**src/rtl/gf163_pkg.sv**
```systemverilog
// rtl/gf163_pkg.sv - shared constants and types for the GF(2^163) multiplier loader
// Purpose: field/word geometry, reduction constant, FSM state encoding, word index type.
// Ports: none (package).
package gf163_pkg;

    localparam int W  = 32;
    localparam int M  = 163;
    localparam int NW = 6;

    // Low byte of the reduction polynomial x^163 + x^7 + x^6 + x^3 + 1.
    localparam logic [7:0] POLY_LOW = 8'hC9;

    localparam int IDX_W = $clog2(NW);
    typedef logic [IDX_W-1:0] idx_t;

    typedef enum logic [1:0] {
        COLLECT = 2'd0,
        LAUNCH  = 2'd1,
        DRAIN   = 2'd2
    } state_t;

endpackage

```
**src/rtl/gf163_mult_loader_if.sv**
```systemverilog
// rtl/gf163_mult_loader_if.sv - host-side operand and result streams
// Purpose: bundles the word-wide operand input stream and result output stream.
// Ports (signals): in_valid/in_ready/in_data (operands to loader),
//                  out_valid/out_ready/out_data (result from loader).
// Modports: master = host side, slave = loader side.
interface gf163_mult_loader_if
    import gf163_pkg::*;
#(
    parameter int W = gf163_pkg::W
) ();

    logic         in_valid;
    logic         in_ready;
    logic [W-1:0] in_data;
    logic         out_valid;
    logic         out_ready;
    logic [W-1:0] out_data;

    modport master (
        output in_valid, in_data, out_ready,
        input  in_ready, out_valid, out_data
    );

    modport slave (
        input  in_valid, in_data, out_ready,
        output in_ready, out_valid, out_data
    );

endinterface

```
**src/rtl/gf163_word_buf.sv**
```systemverilog
// rtl/gf163_word_buf.sv - M-bit register with word-indexed write/read and full-width load
// Purpose: holds one field element; written a word at a time or loaded whole,
//          read a word at a time. Bits above M-1 never exist, so the top word
//          is masked on both write and read.
// Ports: clk, rst (async, active-high); wr_en/wr_idx/wr_data word write;
//        load_en/load_data full-width load (wins over word write);
//        rd_idx/rd_data word read; vec full contents.
module gf163_word_buf
    import gf163_pkg::*;
#(
    parameter int W  = gf163_pkg::W,
    parameter int M  = gf163_pkg::M,
    parameter int NW = gf163_pkg::NW
) (
    input  logic         clk,
    input  logic         rst,
    input  logic         wr_en,
    input  idx_t         wr_idx,
    input  logic [W-1:0] wr_data,
    input  logic         load_en,
    input  logic [M-1:0] load_data,
    input  idx_t         rd_idx,
    output logic [W-1:0] rd_data,
    output logic [M-1:0] vec
);

    localparam int PW = NW * W;

    // Zero-padded view: padding bits read as 0 and are dropped on write-back.
    logic [PW-1:0] pad;
    logic [PW-1:0] pad_wr;

    assign pad = PW'(vec);

    always_comb begin
        pad_wr                  = pad;
        pad_wr[wr_idx*W +: W]   = wr_data;
    end

    always_ff @(posedge clk or posedge rst) begin
        if (rst) begin
            vec <= '0;
        end else if (load_en) begin
            vec <= load_data;
        end else if (wr_en) begin
            vec <= pad_wr[M-1:0];
        end
    end

    assign rd_data = pad[rd_idx*W +: W];

endmodule

```
**src/rtl/gf163_mult_loader.sv**
```systemverilog
// rtl/gf163_mult_loader.sv - word-serial front/back end for the GF(2^163) multiplier
// Purpose: collects A then B (least-significant word first) from the host stream,
//          holds mul_start while the multiplier runs, captures mul_z on mul_done,
//          and streams the result back a word at a time. A LAUNCH that sees no
//          mul_done within TIMEOUT cycles sets the sticky err flag and returns
//          to COLLECT.
// Ports: clk, rst (async, active-high); host (operand/result streams);
//        mul_a, mul_b, mul_start, mul_z, mul_done (multiplier side);
//        busy (not in COLLECT), err (sticky timeout), err_clr (sync clear).
module gf163_mult_loader
    import gf163_pkg::*;
#(
    parameter int W       = gf163_pkg::W,
    parameter int M       = gf163_pkg::M,
    parameter int NW      = gf163_pkg::NW,
    parameter int TIMEOUT = 255
) (
    input  logic                 clk,
    input  logic                 rst,
    gf163_mult_loader_if.slave   host,
    output logic [M-1:0]         mul_a,
    output logic [M-1:0]         mul_b,
    output logic                 mul_start,
    input  logic [M-1:0]         mul_z,
    input  logic                 mul_done,
    output logic                 busy,
    output logic                 err,
    input  logic                 err_clr
);

    localparam int            TW       = $clog2(TIMEOUT + 1);
    localparam logic [3:0]    LAST_IN  = 4'(2 * NW - 1);
    localparam logic [3:0]    NW_CNT   = 4'(NW);
    localparam idx_t          LAST_OUT = idx_t'(NW - 1);
    localparam logic [TW-1:0] TMAX     = TW'(TIMEOUT);

    state_t        state;
    state_t        state_nx;
    logic [3:0]    in_cnt;
    idx_t          out_cnt;
    logic [TW-1:0] launch_cnt;

    logic in_hs;
    logic out_hs;
    logic done_hit;
    logic timeout_hit;
    logic a_wr;
    logic b_wr;
    idx_t wr_idx;

    // All handshake outputs come straight from the state register.
    assign host.in_ready  = (state == COLLECT);
    assign host.out_valid = (state == DRAIN);
    assign mul_start      = (state == LAUNCH);
    assign busy           = (state != COLLECT);

    assign in_hs       = host.in_valid && host.in_ready;
    assign out_hs      = host.out_valid && host.out_ready;
    assign done_hit    = (state == LAUNCH) && mul_done;
    // A done arriving on the final allowed cycle still counts as success.
    assign timeout_hit = (state == LAUNCH) && !mul_done && (launch_cnt == TMAX);

    // Words 0..NW-1 go to A, NW..2*NW-1 go to B.
    always_comb begin
        a_wr   = 1'b0;
        b_wr   = 1'b0;
        wr_idx = idx_t'(in_cnt);
        if (in_cnt < NW_CNT) begin
            a_wr   = in_hs;
        end else begin
            b_wr   = in_hs;
            wr_idx = idx_t'(in_cnt - NW_CNT);
        end
    end

    always_ff @(posedge clk or posedge rst) begin
        if (rst) begin
            state <= COLLECT;
        end else begin
            state <= state_nx;
        end
    end

    always_comb begin
        state_nx = state;
        case (state)
            COLLECT: begin
                if (in_hs && (in_cnt == LAST_IN)) begin
                    state_nx = LAUNCH;
                end
            end
            LAUNCH: begin
                if (done_hit) begin
                    state_nx = DRAIN;
                end else if (timeout_hit) begin
                    state_nx = COLLECT;
                end
            end
            DRAIN: begin
                if (out_hs && (out_cnt == LAST_OUT)) begin
                    state_nx = COLLECT;
                end
            end
            default: state_nx = COLLECT;
        endcase
    end

    always_ff @(posedge clk or posedge rst) begin
        if (rst) begin
            in_cnt     <= '0;
            out_cnt    <= '0;
            launch_cnt <= '0;
        end else begin
            if (in_hs) begin
                in_cnt <= (in_cnt == LAST_IN) ? 4'd0 : in_cnt + 4'd1;
            end
            if (out_hs) begin
                out_cnt <= (out_cnt == LAST_OUT) ? idx_t'(0) : out_cnt + idx_t'(1);
            end
            // Counts cycles spent in LAUNCH; zero on entry.
            if ((state == LAUNCH) && (state_nx == LAUNCH)) begin
                launch_cnt <= launch_cnt + TW'(1);
            end else begin
                launch_cnt <= '0;
            end
        end
    end

    always_ff @(posedge clk or posedge rst) begin
        if (rst) begin
            err <= 1'b0;
        end else if (timeout_hit) begin
            err <= 1'b1;
        end else if (err_clr) begin
            err <= 1'b0;
        end
    end

    gf163_word_buf #(.W(W), .M(M), .NW(NW)) u_buf_a (
        .clk       (clk),
        .rst       (rst),
        .wr_en     (a_wr),
        .wr_idx    (wr_idx),
        .wr_data   (host.in_data),
        .load_en   (1'b0),
        .load_data ('0),
        .rd_idx    (idx_t'(0)),
        .rd_data   (),
        .vec       (mul_a)
    );

    gf163_word_buf #(.W(W), .M(M), .NW(NW)) u_buf_b (
        .clk       (clk),
        .rst       (rst),
        .wr_en     (b_wr),
        .wr_idx    (wr_idx),
        .wr_data   (host.in_data),
        .load_en   (1'b0),
        .load_data ('0),
        .rd_idx    (idx_t'(0)),
        .rd_data   (),
        .vec       (mul_b)
    );

    gf163_word_buf #(.W(W), .M(M), .NW(NW)) u_buf_z (
        .clk       (clk),
        .rst       (rst),
        .wr_en     (1'b0),
        .wr_idx    (idx_t'(0)),
        .wr_data   ('0),
        .load_en   (done_hit),
        .load_data (mul_z),
        .rd_idx    (out_cnt),
        .rd_data   (host.out_data),
        .vec       ()
    );

endmodule

```
**src/flat_wrapper.sv**
```systemverilog
// flat-port wrapper written by rule: the top's interface ports become plain ports
module gf163_mult_loader_flat import gf163_pkg::*;
#(
    parameter int W       = gf163_pkg::W,
    parameter int M       = gf163_pkg::M,
    parameter int NW      = gf163_pkg::NW,
    parameter int TIMEOUT = 255
)
  (clk, rst, mul_a, mul_b, mul_start, mul_z, mul_done, busy, err, err_clr, host_in_valid, host_in_data, host_out_ready, host_in_ready, host_out_valid, host_out_data);
  gf163_mult_loader_if #(.W(W)) host_i ();
  input  logic clk;
  input  logic rst;
  output logic [M-1:0] mul_a;
  output logic [M-1:0] mul_b;
  output logic mul_start;
  input  logic [M-1:0] mul_z;
  input  logic mul_done;
  output logic busy;
  output logic err;
  input  logic err_clr;
  input wire logic [$bits(host_i.in_valid)-1:0] host_in_valid;
  input wire logic [$bits(host_i.in_data)-1:0] host_in_data;
  input wire logic [$bits(host_i.out_ready)-1:0] host_out_ready;
  output wire logic [$bits(host_i.in_ready)-1:0] host_in_ready;
  output wire logic [$bits(host_i.out_valid)-1:0] host_out_valid;
  output wire logic [$bits(host_i.out_data)-1:0] host_out_data;
  assign host_i.in_valid = host_in_valid;
  assign host_i.in_data = host_in_data;
  assign host_i.out_ready = host_out_ready;
  assign host_in_ready = host_i.in_ready;
  assign host_out_valid = host_i.out_valid;
  assign host_out_data = host_i.out_data;
  gf163_mult_loader #(.W(W), .M(M), .NW(NW), .TIMEOUT(TIMEOUT)) u_core (.clk(clk), .rst(rst), .host(host_i), .mul_a(mul_a), .mul_b(mul_b), .mul_start(mul_start), .mul_z(mul_z), .mul_done(mul_done), .busy(busy), .err(err), .err_clr(err_clr));
endmodule
```
**config.mk**
```make
export PLATFORM = asap7
export DESIGN_NAME = gf163_mult_loader_flat
export DESIGN_NICKNAME = d
export VERILOG_FILES = /design/src/rtl/gf163_pkg.sv /design/src/rtl/gf163_mult_loader_if.sv /design/src/rtl/gf163_word_buf.sv /design/src/rtl/gf163_mult_loader.sv /design/src/flat_wrapper.sv
export SDC_FILE = /design/constraint.sdc
export NUM_CORES = 1
export LEC_CHECK = 0
export BUFFER_PORTS_ARGS = -buffer_cell BUFx2_ASAP7_75t_R
export CAP_MARGIN = 10
export CORE_MARGIN = 0.75
export CORE_UTILIZATION = 53
export CORNER = BC
export CTS_CLUSTER_DIAMETER = 15
export DETAILED_ROUTE_END_ITERATION = 10
export GPL_ROUTABILITY_DRIVEN = 0
export PLACE_DENSITY = 0.8
export SLEW_MARGIN = 5
export SYNTH_ARGS = -nofsm -noshare
export SYNTH_HDL_FRONTEND = slang
export SYNTH_HIERARCHICAL = 1
export SYNTH_MINIMUM_KEEP_SIZE = 0
export SYNTH_SLANG_ARGS = --single-unit
```
**constraint.sdc**
```tcl
# times in ps, capacitances in fF
create_clock -name clk -period 340 [get_ports clk]
set_clock_uncertainty 10 [all_clocks]
set_input_delay 68 -clock clk [delete_from_list [all_inputs] [get_ports clk]]
set_output_delay 68 -clock clk [all_outputs]
set_load 5 [all_outputs]
```
Word level (Yosys, flattened, before mapping). Index checks and enable logic that the tools add are counted.

Flip-flop bits (word level): 507. Word-level logic and storage cells: 50.

Mux-type cells: 15. Reduce and logical (&&, ||, !) cells: 12. Add/subtract/negate cells: 5. $lt $le $gt $ge: 1. Shifts and indexed selects: 3. Equality and inequality tests: 6.

Operator list (number): bitwise mux 192 bit (2); variable shift 32 x 34 -> 192 bit (first input constant) (1); variable part select 192 x 9 -> 32 bit (1); variable part select 32 x 34 -> 192 bit (1); negation 8 -> 34 bit (1); adder 8 x 1 -> 8 bit (second input constant) (1); == test 8 bit (second input constant) (1); logical AND 1 bit (8); two-way mux 2 bit (4); two-way mux 8 bit (1); two-way mux 3 bit (2); case mux 2 bit (3 select lines) (1); adder 4 x 1 -> 4 bit (second input constant) (1); == test 2 x 1 -> 1 bit (second input constant) (2); == test 4 bit (second input constant) (1); < comparator 4 x 3 -> 1 bit (second input constant) (1); two-way mux 1 bit (4); two-way mux 4 bit (1); nonzero test 2 bit (2); adder 3 x 1 -> 3 bit (second input constant) (1); == test 3 bit (second input constant) (1); subtractor 3 bit (second input constant) (1); == test 2 bit (second input constant) (1); logical NOT 2 bit (1); logical NOT 1 bit (1).

Longest topological paths before layout. Gate-level depths: netlist of the first run.

Word-level depth: 9. Mapped depth: 10. Depth with buffers taken out: 7.

Modules after synthesis. Netlist of the first run, hierarchy kept.

Modules (own cells, without submodules): gf163_word_buf at u_core.u_buf_a ... (times used 2, area each 144.736 um2, cells each 1116); gf163_word_buf at u_core.u_buf_z (times used 1, area each 146.339 um2, cells each 1096); gf163_mult_loader (times used 1, area each 12.962 um2, cells each 91).

Worst setup path after synthesis of the first run. Ideal clock, no wire load.

Path kind: reg2out. Start point: register u_core.out_cnt[0]. End point: output port host_out_data[30]. Required time: 262.0 ps. Setup slack: 78.1 ps. Path buffers: 3. Arrival: 183.9 ps. Cell stages (with the launch flop): 7. Path through: DFFASRHQNx1 > INVx1 > BUFx3 > BUFx2 > BUFx2 > OA211x2 > AO221x1.

Longest elaborated chain between the ends: 1.

Ends and longest elaborated chain: start: declaration (line gf163_mult_loader.sv:40) `idx_t out_cnt;`; start signal: assignment (line gf163_mult_loader.sv:118) `out_cnt <= (out_cnt == LAST_OUT) ? idx_t'(0) : out_cnt + idx_t'(1);`; variable part select 192 x 9 -> 32 bit (line gf163_word_buf.sv:50) `assign rd_data = pad[rd_idx*W +: W];`; end: declaration (line flat_wrapper.sv:26) `output wire logic [$bits(host_i.out_data)-1:0] host_out_data;`.

Every way passes these cells.

Final worst setup path of the first run.
Start point: register u_core.out_cnt[2]. End point: output port host_out_data[5].

The elaborated chain is that of the path after synthesis.

==> impl_results.md, run 1 <==
* Mapped Cells at roughly 3000
* Detailed Routing Iterations Pass 1 at 5
* Area growth from synthesis to layout at 25.1%
* Clock-pin slew on the worst setup and hold paths at 15 ps
* Worst Path Arrival at about 270 ps
* Max cap viols at 0
* Worst-Skew Late Latency at between 80 and 90 ps
* Crit path kind: reg -> out
* Core region area at 763 um2
* Mean area per synthesized cell at 0.136 um2
* Worst slew pin tran at 334 ps
* DR vias/cell at around 7.3
* Clk sinks at 507
* # H-tree levels at 1
* Worst setup EP type: output pin
* Row cnt at 102
* Share of layout cells above drive strength 1 at 27.1%
* Hold WS at 4.39 ps
* CTS tree: built
* Clock buffer depth at 3
* Status: complete, but fails checks
* Mapped Area at 408 um2
* Max_slew headroom at -4.37%
* Largest net degree at the start of global routing at 164
* Diodes inserted at 0
* DR WL/cell at about 2.6 um
* Nets@finish at 4704
* Setup violators final at 25
* Routed Antenna Nets at 0
* P_leak at 235 nW
* PD cells at around 19000 nW/um2
* Period utilisation layout at 102%
* Req. time, crit path at 262 ps
* Total gr overflow at 0
* Total CTS buffers at 27
* First-pass GRT wire length at about 18000 um
* Vias at between 30000 and 40000
* DRC Markers at 0
* Failing checks: slew limit, setup timing
* Setup Total Neg Slack at -63.9 ps
* Final Core Density at between 60% and 70%
* CP startpoint kind: flop
* GRT Total Usage at 16.7%
* Port buffer count at about 560
* WL final at 12300 um
* Die area at roughly 860 um2
* Count of final max-slew check failures at 22
* Vias in the first global route at 29900
* Final hold vios at 0
* Post-detail-place hpwl at around 8000 um
* Type of the tightest min-delay check: in -> reg
* Yosys warns at 36
* Max Freq at approximately 2900 MHz
* Root buffer cell: BUFx8
* CP max FO at 8
* Starting Density at about 53%
* Drt initial violations at roughly 1300
* Die Ht at 29.2 um
* Period minus WS final at approximately 350 ps
* Die Wd at 29.2 um
* Boundary pin count at between 500 and 600
* Peak VDD IR at 7190 uV
* RSZ-0062 raised after global routing: true
* Worst setup margin at -5.65 ps
## report_power, final
part           internal [mW]  switching, mW
Clock                  0.924          0.826
Combinational           2.11           2.75
Sequential              2.99          0.344
Total                   6.02           3.92
## per-layer routing
metal  global-route usage, %  vias to the layer above  wire (um)
M5                      3.40                        8        421
M4                      5.27                      410       2050
M6                         0                        0          1
M3                      35.4                     3800       6220
M7                         0                        -          0
M1                         -                    12200          -
M2                      37.4                    18400       3590
## critical path, cell delays in order, from the launching register on
cell and delay (ps):
DFFASRHQNx1 53, INVx2 17, NOR2x2 16, BUFx3 23
OA211x2 30, AO221x1 28, BUFx3 20
## registers in the layout, summed over array words and instances, names as in the netlist
signal,cells
u_core/launch_cnt,8
u_core/u_buf_a/vec,163
u_core/state,2
u_core/u_buf_b/vec,163
u_core/out_cnt,3
u_core/err,1
u_core/in_cnt,4
u_core/u_buf_z/vec,163
## worst paths after layout
kind,from,to,slack [ps],cells after the start
max,u_core/out_cnt[2]$_DFFE_PP0P_,host_out_data[5],-6,6
max reg2reg,u_core/in_cnt[1]$_DFFE_PP0P_,u_core/u_buf_a/vec[149]$_DFFE_PP0P_,20,7
max in group asynchronous,rst,u_core/u_buf_b/vec[47]$_DFFE_PP0P_,201,4
min reg2reg,u_core/u_buf_b/vec[131]$_DFFE_PP0P_,u_core/u_buf_b/vec[131]$_DFFE_PP0P_,29,1
min,mul_z[124],u_core/u_buf_z/vec[124]$_DFFE_PP0P_,4,3
min in group asynchronous,rst,u_core/u_buf_a/vec[68]$_DFFE_PP0P_,12,3
## placed cells by master, fill, tap and decap left out, drive strengths merged, types with 3 or more instances in the layout
cell         n
AND2        24
AND3        93
AND4        10
AND5         5
AO21       114
AO22        68
AO221       85
AO32        36
AOI21       82
AOI221      29
BUF        824
DFFASRHQN  507
INV        600
NAND2      221
NOR2       130
OA211      335
OR3        387
OR4         13
TIEHI      507
TIELO      441
XNOR2        3
## per-stage QoR
stage / instances / worst slack (ps) / power [mW] / area, um2
floorplan: 3933 / 78.1 / 6.93 / 449
global placement: 4552 / 40.5 / 7.82 / 483
detailed placement: 4552 / 37.0 / 7.85 / 483
CTS: 4776 / -7.40 / 9.82 / 510
global route: 4778 / -12.1 / 10.2 / 511
finish: 4778 / -5.65 / 9.95 / 511
## timing repair
item,4_1_cts,5_1_grt
hold buffers,158,1
pin swaps,2,2
hold endpoints to repair,142,2
cloned,10,1
setup buffers,8,0
gates resized for setup,61,11
endpoints found under the setup margin,32,32
## cell type report
type,instances,area (um2)
timing repair buffer,782,61.4
clock inverter,6,0.875
clock buffer,42,10.9
tie,948,41.5
timing repair inverter,2,0.146
multi-input combinational,1642,170
sequential,507,192
inverter,593,26.3
fill,3977,252
tap,256,7.46
Note: power is estimated with default switching activity, not from simulation.
==> run 2: changes to the inputs <==
--- a/config.mk
+++ b/config.mk
@@ -13,6 +13,7 @@
 export CTS_CLUSTER_DIAMETER = 15
 export DETAILED_ROUTE_END_ITERATION = 10
 export GPL_ROUTABILITY_DRIVEN = 0
+export HOLD_SLACK_MARGIN = 8.0
 export PLACE_DENSITY = 0.8
 export SLEW_MARGIN = 5
 export SYNTH_ARGS = -nofsm -noshare
==> run 2 against run 1 <==
The run still ends with slew limit, setup timing unresolved. Core utilization grew 1.3 points. Non-clock buffer count grew 133. Clock power is essentially flat. Sequential power about the same. First-iteration DRC count rose by 8.7%. Flip-flop and latch count unchanged. Critical path depth did not move. Critical path type unchanged. Largest cell class unchanged.
==> impl_results.md, run 2 (same netlist as run 1, synthesis figures left out) <==
* Clock-pin slew on the worst setup and hold paths at 16 ps (about the same)
* Non-filler cells, final at 4911 (+2.8%)
* Root buffer cell: BUFx8
* Detailed Routing Iterations Pass 1 at 4 (-1)
* Share of layout cells above drive strength 1 at 29.2% (+2.1 points)
* Setup violators final at 22 (-12%)
* Routed Antenna Nets at 0 (unchanged)
* Total CTS buffers at 27 (unchanged)
* PD cells at 19200 nW/um2 (-1.3%)
* WL M3 at 6380 um (+2.6%)
* Die area at 856 um2 (unchanged)
* Starting Density at 53.5% (unchanged)
* Diodes inserted at 0 (unchanged)
* First-pass GRT wire length at 18200 um (+2.2%)
* RSZ-0062 raised after global routing: true
* Post-detail-place hpwl at 8200 um (unchanged)
* Vias in the first global route at 30700 (+2.9%)
* Setup Total Neg Slack at -56.9 ps (+7.01 ps)
* WL final at 12600 um (+2.5%)
* Worst-Skew Late Latency at 80 ps (about the same)
* Regs by FF count: u_core/u_buf_a/vec: 163 flops, u_core/u_buf_b/vec: 163 flops, u_core/u_buf_z/vec: 163 flops
* CTS tree: built
* Drt initial violations at 1414 (+8.7%)
* Worst setup margin at -6.33 ps (-0.673 ps)
* Period utilisation layout at 102% (+0.20 points)
* Area growth from synthesis to layout at 27.5%
* Most frequent cells in the layout: 827 x BUFx2, 576 x INVx1, 507 x DFFASRHQNx1, 507 x TIEHIx1, 441 x TIELOx1
* Final hold vios at 0 (unchanged)
* Failing checks: slew limit, setup timing
* Die Ht at 29.2 um (unchanged)
* Clock buffer depth at 3 (unchanged)
* M2 Wirelength at 3580 um (-0.17%)
* Count of final max-slew check failures at 65 (+200%)
* Vias at 35800 (+2.7%)
* Die Wd at 29.2 um (unchanged)
* Worst R2R Setup Slack at 22 ps (+2 ps)
* DR WL/cell at 2.56 um (-0.32%)
* Peak VDD IR at 8180 uV (+14%)
* Placed Instances at 4552 (unchanged)
* Max Freq at 2890 MHz (-0.19%)
* Worst Path Arrival at 268 ps (about the same)
* # H-tree levels at 1 (unchanged)
* Crit path kind: reg -> out
* Worst slew pin tran at 386 ps (+52.0 ps)
* Status: complete, but fails checks
* Commonest non-fill, non-tap cell in the layout: BUFx2
* Core region area at 763 um2 (unchanged)
* Clk sinks at 507 (unchanged)
* CP max FO at 8 (unchanged)
* M4 WL at 2110 um (+2.7%)
* Type of the tightest min-delay check: in -> async
* Nets@finish at 4837 (+2.8%)
* Boundary pin count at 564 (unchanged)
* Largest net degree at the start of global routing at 164 (unchanged)
* Final total power at 10.0 mW (+0.60%)
* DRC Markers at 0 (unchanged)
* P_leak at 241 nW (+2.5%)
* Period minus WS final at 346 ps (+0.673 ps)
* Worst setup EP type: output pin
* Max_slew headroom at -20.6% (-16 points)
* CP startpoint kind: flop
* GRT Total Usage at 17.0% (+0.34 points)
* Req. time, crit path at 262 ps (about the same)
* DR vias/cell at 7.29 (about the same)
* Row cnt at 102 (unchanged)
* Fill count at 3872 (-2.6%)
* Port buffer count at 563 (unchanged)
* Max cap viols at 0 (unchanged)
* Total gr overflow at 0 (unchanged)
==> run 2: path summary, 6_finish.rpt <==
| check | start | endpoint | depth (start not counted) |
|---|---|---|---|
| max | u_core/out_cnt[2]$_DFFE_PP0P_ | host_out_data[9] | 6 |
| min | rst | u_core/u_buf_a/vec[68]$_DFFE_PP0P_ | 3 |
| max reg2reg | u_core/in_cnt[1]$_DFFE_PP0P_ | u_core/u_buf_a/vec[149]$_DFFE_PP0P_ | 7 |
| min reg2reg | u_core/u_buf_b/vec[131]$_DFFE_PP0P_ | u_core/u_buf_b/vec[131]$_DFFE_PP0P_ | 1 |
| max in group asynchronous | rst | u_core/u_buf_b/vec[47]$_DFFE_PP0P_ | 4 |
| min in group clk | mul_z[64] | u_core/u_buf_z/vec[64]$_DFFE_PP0P_ | 3 |
==> run 2: worst max-delay path: stages (launching register included) <==
cell	delay, ps
DFFASRHQNx1	53
INVx2	17
NOR2x2	15
BUFx3	23
OA211x2	32
AO221x1	27
BUFx3	19
==> run 2: per-layer routing <==
layer	part of all wire (%)	global-route usage [%]	vias up
M6	0	0	0
M2	28	37.5	19000
M3	51	35.9	3908
M5	4.1	4.09	4
M4	17	5.72	450
M7	0	0	-
M1	-	-	12500
==> run 2: through the flow <==
step / area, um2 / hold slack [ps] / setup slack (ps) / utilization [%]
3_3_place_gp: 483 / 29.0 / 40.5 / 63.3
5_1_grt: 520 / 8.26 / -12.2 / 68.2
6_report: 520 / 11.3 / -6.33 / 68.2
3_5_place_dp: 483 / 29.3 / 37.0 / 63.3
4_1_cts: 519 / 8.01 / -7.40 / 68.1
2_1_floorplan: 449 / 26.9 / 78.1 / -
==> run 2: what timing repair did <==
item | 4_1_cts | 5_1_grt
setup endpoints to repair | 32 | 32
gates resized for setup | 61 | 14
endpoints found under the hold margin | 173 | 10
hold buffers | 281 | 10
setup buffers | 8 | 0
pin swaps | 2 | 3
gates cloned | 10 | 2
==> run 2: power breakdown <==
part	internal (mW)	switching (mW)	leakage, nW
clock network	0.924	0.830	11.3
logic	2.14	2.78	169
registers	2.99	0.346	60.8
total	6.05	3.96	241
==> run 2: area by class of cell <==
cell class / count / area (um2) / share of cell area, %
timing repair buffer: 915 / 71.2 / 13.7
clock buffer: 42 / 10.9 / 2.10
tap: 256 / 7.46 / 1.43
sequential: 507 / 192 / 36.9
clock inverter: 6 / 0.875 / 0.168
timing repair inverter: 2 / 0.146 / 0.0280
tie: 948 / 41.5 / 7.97
multi-input combinational: 1642 / 170 / 32.6
inverter: 593 / 26.3 / 5.06
